**src/rtl/out_capture_serializer.sv**
```systemverilog
// Capture FIFO and serializer. Each captured output word is tagged with a free-running
// cycle count, then streamed out as one header chunk followed by the data chunks.
module out_capture_serializer #(
  parameter int          OUT_W   = 330,
  parameter int          CHUNK_W = 32,
  parameter int          DEPTH   = 4,
  parameter logic [31:0] CNT_RST = '0
) (
  input  logic               clk,
  input  logic               rst_n,
  input  logic               cap_valid,
  input  logic [OUT_W-1:0]   cap_data,
  output logic               m_valid,
  input  logic               m_ready,
  output logic [CHUNK_W-1:0] m_data,
  output logic               m_last,
  output logic               overflow,
  output logic [15:0]        drop_cnt
);
  // state | meaning
  // IDLE  | nothing in flight, waiting for the FIFO to become non-empty
  // HDR   | presenting chunk 0 (cycle-count tag) of the head entry
  // DATA  | presenting data chunks 1..NCH-1 of the head entry
  localparam int NCH   = 1 + (OUT_W + CHUNK_W - 1) / CHUNK_W;
  localparam int IDX_W = $clog2(NCH);
  localparam int PTR_W = $clog2(DEPTH);
  localparam int ENT_W = 32 + OUT_W;
  localparam int PAD_W = (NCH - 1) * CHUNK_W;
  localparam logic [IDX_W-1:0] LAST_IDX = IDX_W'(NCH - 1);

  typedef enum logic [1:0] {IDLE, HDR, DATA} state_t;

  state_t             state_q, state_d;
  logic [IDX_W-1:0]   idx_q, idx_d;
  logic [31:0]        cnt_q;
  logic [PTR_W-1:0]   wr_ptr_q, rd_ptr_q;
  logic [PTR_W:0]     count_q, count_d;
  logic               overflow_q;
  logic [15:0]        drop_q;
  logic [ENT_W-1:0]   mem_q [DEPTH];

  logic               full, empty, hs, pop, push, drop;
  logic [ENT_W-1:0]   head;
  logic [NCH*CHUNK_W-1:0] rec;

  assign full    = (count_q == (PTR_W+1)'(DEPTH));
  assign empty   = (count_q == '0);
  assign m_valid = (state_q != IDLE);
  assign hs      = m_valid && m_ready;
  assign pop     = hs && (state_q == DATA) && (idx_q == LAST_IDX);
  // A full FIFO still accepts when the head leaves on the same edge.
  assign push    = cap_valid && (!full || pop);
  assign drop    = cap_valid && !push;
  assign count_d = count_q + (PTR_W+1)'(push) - (PTR_W+1)'(pop);

  assign head = mem_q[rd_ptr_q];
  assign rec  = {PAD_W'(head[OUT_W-1:0]), CHUNK_W'(head[ENT_W-1:OUT_W])};

  assign overflow = overflow_q;
  assign drop_cnt = drop_q;

  always_comb begin
    m_data = '0;
    m_last = 1'b0;
    if (m_valid) begin
      m_data = rec[int'(idx_q)*CHUNK_W +: CHUNK_W];
      m_last = (idx_q == LAST_IDX);
    end
  end

  always_comb begin
    state_d = state_q;
    idx_d   = idx_q;
    case (state_q)
      IDLE: if (!empty) state_d = HDR;
      HDR: begin
        if (hs) begin
          state_d = DATA;
          idx_d   = IDX_W'(1);
        end
      end
      DATA: begin
        if (hs) begin
          if (idx_q == LAST_IDX) begin
            idx_d   = '0;
            state_d = (count_d != '0) ? HDR : IDLE;
          end else begin
            idx_d = idx_q + IDX_W'(1);
          end
        end
      end
      default: state_d = IDLE;
    endcase
  end

  always_ff @(posedge clk or negedge rst_n) begin
    if (!rst_n) begin
      state_q    <= IDLE;
      idx_q      <= '0;
      cnt_q      <= CNT_RST;
      wr_ptr_q   <= '0;
      rd_ptr_q   <= '0;
      count_q    <= '0;
      overflow_q <= 1'b0;
      drop_q     <= '0;
    end else begin
      state_q <= state_d;
      idx_q   <= idx_d;
      cnt_q   <= cnt_q + 32'd1;
      count_q <= count_d;
      if (push) wr_ptr_q <= wr_ptr_q + PTR_W'(1);
      if (pop)  rd_ptr_q <= rd_ptr_q + PTR_W'(1);
      if (drop) begin
        overflow_q <= 1'b1;
        if (drop_q != 16'hFFFF) drop_q <= drop_q + 16'd1;
      end
    end
  end

  always_ff @(posedge clk) begin
    if (push) mem_q[wr_ptr_q] <= {cnt_q, cap_data};
  end

endmodule
```
**config.mk**
```make
export PLATFORM = asap7
export DESIGN_NAME = out_capture_serializer
export DESIGN_NICKNAME = d
export VERILOG_FILES = /design/src/rtl/out_capture_serializer.sv
export SDC_FILE = /design/constraint.sdc
export NUM_CORES = 1
export LEC_CHECK = 0
export ABC_AREA = 0
export CAP_MARGIN = 0
export CORE_UTILIZATION = 57
export CORNER = BC
export CTS_CLUSTER_DIAMETER = 20
export DETAILED_ROUTE_END_ITERATION = 8
export DONT_BUFFER_PORTS = 1
export GPL_TIMING_DRIVEN = 0
export MAX_ROUTING_LAYER = M5
export PLACE_DENSITY = 0.84
export REMOVE_ABC_BUFFERS = 1
export SYNTH_ARGS = -nofsm -noshare
export SYNTH_HDL_FRONTEND = slang
export SYNTH_SLANG_ARGS = --single-unit
```
**constraint.sdc**
```tcl
# times in ps, capacitances in fF
create_clock -name clk -period 280 [get_ports clk]
set_input_delay 14 -clock clk [delete_from_list [all_inputs] [get_ports clk]]
set_output_delay 14 -clock clk [all_outputs]
set_load 5 [all_outputs]
```
# ---- Yosys cells after proc, flatten, opt, wreduce, memory -nomap -nowiden
# Memories as Yosys holds them, arrays and structs flattened.
# Index checks and enable logic that the tools add are counted.
# Widths: inputs -> output; s select.
dict set report classes {
  n_reduce_logical 16
  mux 14
  shift 1
  n_eq_ne 9
  add_sub_neg 7
}
# cell n
set ops {}
lappend ops {{$shiftx 384x10->32} 1}
lappend ops {{$add 32x1->32 const B} 1}
lappend ops {{$mux 32} 1}
lappend ops {{$add 16x1->16 const B} 1}
lappend ops {{$ne 16x16->1 const B} 1}
lappend ops {{$mux 4} 3}
lappend ops {{$mux 2} 4}
lappend ops {{$pmux 4 s2} 1}
lappend ops {{$ne 2x2->1 const B} 3}
lappend ops {{$pmux 2 s3} 1}
lappend ops {{$logic_and 1x1->1} 5}
lappend ops {{$add 2x1->2 const B} 2}
lappend ops {{$add 4x1->4 const B} 1}
lappend ops {{$eq 4x4->1 const B} 1}
lappend ops {{$mux 1} 4}
lappend ops {{$reduce_and 4->1} 1}
lappend ops {{$reduce_bool 2->1} 2}
lappend ops {{$add 3x1->3} 1}
lappend ops {{$eq 3x3->1 const B} 1}
lappend ops {{$logic_not 3->1} 1}
lappend ops {{$reduce_and 3->1} 1}
lappend ops {{$reduce_bool 3->1} 1}
lappend ops {{$sub 3x1->3} 1}
lappend ops {{$eq 2x1->1 const B} 1}
lappend ops {{other kinds (6)} 7}
dict set report word_totals {
  n_memories 1
  out_inout_bits 51
  elab_cells 56
  register_bits 62
  ramBits 1448
  inputBits 334
}
# memory depth word_bits read_ports rd_clocked_by_memory_dff wr line_no
set mem_list {}
lappend mem_list {mem_q 4 362 1 0 1 40} ;# logic [ENT_W-1:0] mem_q [DEPTH];

# ---- Depth between registers and ports, before layout
dict set report logic_depth {
  word_depth 13
  depth_mapped 11
  ltp_nobuf 8
}

# ---- Worst setup path after synthesis
# No wires, ideal clock.
dict set report synth_path {
  path_kind {reg2reg}
  from {register cnt_q[0]}
  to {register cnt_q[26]}
  n_path_buf 1
  setup_time_ps 14.7
  synth_period_minus_slack_ps 280.6
  required_time_ps 265.3
  t_arrival_ps 265.9
  path_slack_ps -0.6
  path_stages_with_launch 8
  path_cell_list {DFFASRHQNx1 BUFx3 OR4x2 OR5x1 OR4x1 OR4x1 OR3x1 XOR2x2}
}
dict set report synth_between {
  elab_chain_cells 1
}
# item line_no
set synth_lines {}
lappend synth_lines {{from (decl)} 35} ;# logic [31:0] cnt_q;
lappend synth_lines {{from (signal assigned)} 109} ;# cnt_q <= cnt_q + 32'd1;
lappend synth_lines {{$add 32x1->32} 109}
# No other way between the ends.
# A chain may end at the register's enable or synchronous reset.

# ---- Worst setup path after layout
dict set report layout_path {
  from {register rd_ptr_q[0]}
  to {output port m_data[2]}
}
dict set report layout_between {
  elab_chain_cells 3
}
# item line_no
set layout_lines {}
lappend layout_lines {{from (decl)} 36} ;# logic [PTR_W-1:0] wr_ptr_q, rd_ptr_q;
lappend layout_lines {{from (signal assigned)} 112} ;# if (pop) rd_ptr_q <= rd_ptr_q + PTR_W'(1);
lappend layout_lines {{$mem_v2 4x362} --}
lappend layout_lines {{$shiftx 384x10->32} 66} ;# m_data = rec[int'(idx_q)*CHUNK_W +: CHUNK_W];
lappend layout_lines {{$mux 32} 65} ;# if (m_valid) begin
lappend layout_lines {{to (decl)} 15} ;# output logic [CHUNK_W-1:0] m_data,
# No other way between the ends.

==> key figures <==
Run status
  • Status: complete, but fails checks
  • Failing checks: negative hold slack, negative setup slack

Route
  • Drt pass-1 iters: 5
  • DR vias/cell: 8.70
  • WL per Instance: 3.51 microns
  • Drt drc: 0
  • 1st-iter DRT viols: 2842
  • Post-DRT Antenna Nets: 0
  • Post-Route WL: 37600 microns
  • Via count: 93400

Cells and area
  • Fill count: 5093
  • Non-Filler Instances: 10700
  • P&R area growth vs syn: 30.9%
  • Nets@finish: 10600
  • Multi-input gate area: 485 sq um
  • Layout cell share with drive strength beyond 1: 0.471
  • Register Area: 446 sq um
  • Number of diodes: 0

Synth
  • Synthesized area: 997 sq um
  • Top FF cell, synth: DFFHQNx1
  • Area contributors post-synth: DFFHQNx1, AO21x1, OA211x2
  • Mapped Avg Cell Area: 0.127 sq um
  • Synth top area share: 0.423
  • Gate Count Post-Synth: 7862
  • Synthesized flop and latch total: 1510
  • Count leader, synth: DFFHQNx1
  • Ys Warns: 1
  • FFs w/ async S/R, synth: 0.0411
  • Cell taking the most area after synthesis: DFFHQNx1
  • Library cells used by synthesis: 31
  • Post-synthesis sequential area ratio: 0.447
  • Post-synth top cells: DFFHQNx1, AO21x1, NAND2x1, NOR2x1, INVx1

Clock network
  • Clock sink total: 1510
  • Clock transition at path regs: 30 ps
  • TritonCTS Buffers: 76
  • Clk root buf: BUFx8
  • Worst-skew pair later-pin latency: 90 ps
  • Clk buf depth: 3
  • # H-tree levels: 3
  • TritonCTS clock tree: done

Setup path
  • Worst Setup End Kind: output pin
  • Critical Path Start Type: register
  • Flop2flop setup slack: -129 ps
  • Worst reg2reg path depth: 15
  • Reg2Reg Capture Point: mem_q[2][282]
  • Worst reg2reg startpoint: idx_q[0]
  • Worst Path Required: 266 ps
  • Data arrival, critical path: 429 ps
  • Setup CP Type: register to output pin
  • CP endpoint: m_data[2]
  • Maximum fanout along the worst path: 6
  • Start point of the critical path: rd_ptr_q[0]

Timing
  • RSZ-0062 raised after global routing: true
  • Max-slew violation count: 0
  • Max Fclk: 2.26 GHz
  • Worst Skew: 12.2 ps
  • Least-Margin Pin Slew: 240 ps
  • Min Hold Slack: -0.241 ps
  • Post-route setup slack: -163 ps
  • Max-Slew Margin vs Limit: 0.250
  • Final Cycle Share: 1.58
  • Setup violations, final: 1508
  • Final Hold Fails: 1
  • Minimum clock period after layout: 443 ps

Floorplan
  • Die footprint: 1920 sq um
  • Placeable Area: 1740 sq um
  • Boundary pin count: 385
  • Initial Util: 0.574
  • Die H: 43.8 microns
  • Die Wd: 43.8 microns
  • Row count: 154

GRT
  • Largest net degree at the start of global routing: 76
  • GR Overflow Total: 0
  • Total GRT Usage: 0.234
  • Vias in the first global route: 76400
  • First-pass GRT wire length: 43600 microns

Min path
  • Hold Path Class: primary input to register

Power
  • P_leak: 923 nW
  • Pwr dens: 38000 nW/um^2
  • Max VDD drop: 13.1 mV

Placed design
  • Dpl cells: 7861
  • Buffers on Ports: 0
  • Pre-CTS WS: -270 ps
  • Routability cong.: 0.582
  • DP HPWL: 14800 microns

Job
  • # Max-Cap Violations: 0
[worst max-delay path, cell delays in order, from the launching register on]
cell and delay (ps):
DFFASRHQNx1 50, BUFx10 21, BUFx12f 12, BUFx12f 12, BUFx12f 11, BUFx12f 12
BUFx12f 12, BUFx12f 12, BUFx12f 11, BUFx12f 12, BUFx12f 16, BUFx4f 18
NAND2x1 8, OA211x2 27, OR3x1 22, AND3x1 15, OA21x2 21, OR3x2 33
[where the power goes]
group / total [mW] / switching [mW] / internal, mW / leakage (nW)
logic: 24.9 / 11.8 / 13.1 / 657
registers: 18.4 / 2.88 / 15.5 / 232
clock network: 6.42 / 3.12 / 3.30 / 33.6
total: 49.7 / 17.8 / 31.9 / 923
[routing by layer]
layer  track usage  routed length (microns)  vias up
M1               -                        -    30900
M2           0.384                     9850    48000
M3           0.389                    19100    12500
M4          0.0558                     6590     2018
M5          0.0426                     2130        0
M6               -                        0        0
M7               -                        0        -
[metrics by stage]
stage,area [sq um],setup TNS (ps),total power [mW],utilization
6_report,1310,-111860,49.7,0.751
5_1_grt,1310,-114457,50.1,0.751
4_1_cts,1220,-89488,45.9,0.701
3_5_place_dp,1020,-295183,37.5,0.587
3_3_place_gp,963,-3040170,30.0,0.554
2_1_floorplan,952,-2067340,33.9,-
[area by class of cell]
type	count	share of cell area
repair inverters	3	0.000201
multi-input cells	5005	0.371
well taps	386	0.00862
tie cells	62	0.00208
flip-flops and latches	1510	0.341
repair buffers	2929	0.226
clock buffers	118	0.0247
inverters	703	0.0239
clock inverters	19	0.00212
[registers in the layout (all words and copies together), names as in the netlist]
name      count
state_q       2
cnt_q        32
rd_ptr_q      2
idx_q         4
overflow      1
drop_cnt     16
wr_ptr_q      2
count_q       3
mem_q      1448
[what timing repair did]
action	4_1_cts	5_1_grt
hold endpoints to repair	1468	689
resized for setup	317	397
setup buffers	186	152
cloned	104	102
pin swaps	91	163
hold buffers	1658	553
setup endpoints to repair	1519	1506
[layout by cell type (no fill, tap or decap), types with 112 or more instances in the layout]
master    synthesis  final
BUFx3            31    198
OA211x2         671    671
OA21x2          116    116
DFFHQNx1       1448   1448
NOR2x1          719    654
AND2x2          690    604
BUFx2           618   2218
BUFx6f            0    112
AO21x1         1412   1396
INVx1           703    699
BUFx12f           0    185
BUFx16f           0    170
NAND2x1         742    726
OR3x1           152    143
[cells by family after synthesis]
| family | after synthesis | synth area share |
|---|---|---|
| XOR/XNOR | 39 | 0.00627 |
| other | 1 | 0.0000439 |
| buffers and inverters | 1352 | 0.0787 |
| AND/OR/NAND/NOR | 2499 | 0.220 |
| flip-flops | 1510 | 0.447 |
| AO/OA/AOI/OAI | 2460 | 0.248 |
| adder cells (fa/ha/maj) | 1 | 0.000205 |
[how the worst min path moves through the flow]
stage	startpoint	endpoint	slack, ps	cells after the start
CTS	cap_data[129]	mem_q[0][129]	-44	4
finish	cap_data[130]	mem_q[2][130]	-0.2	7
global route	cap_data[109]	mem_q[0][109]	-4	7
global placement	rst_n	drop_cnt[11]	5	0
detailed placement	rst_n	drop_cnt[14]	5	0
floorplan	rst_n	cnt_q[0]	-3	0
(Power assumes the default switching activity.)
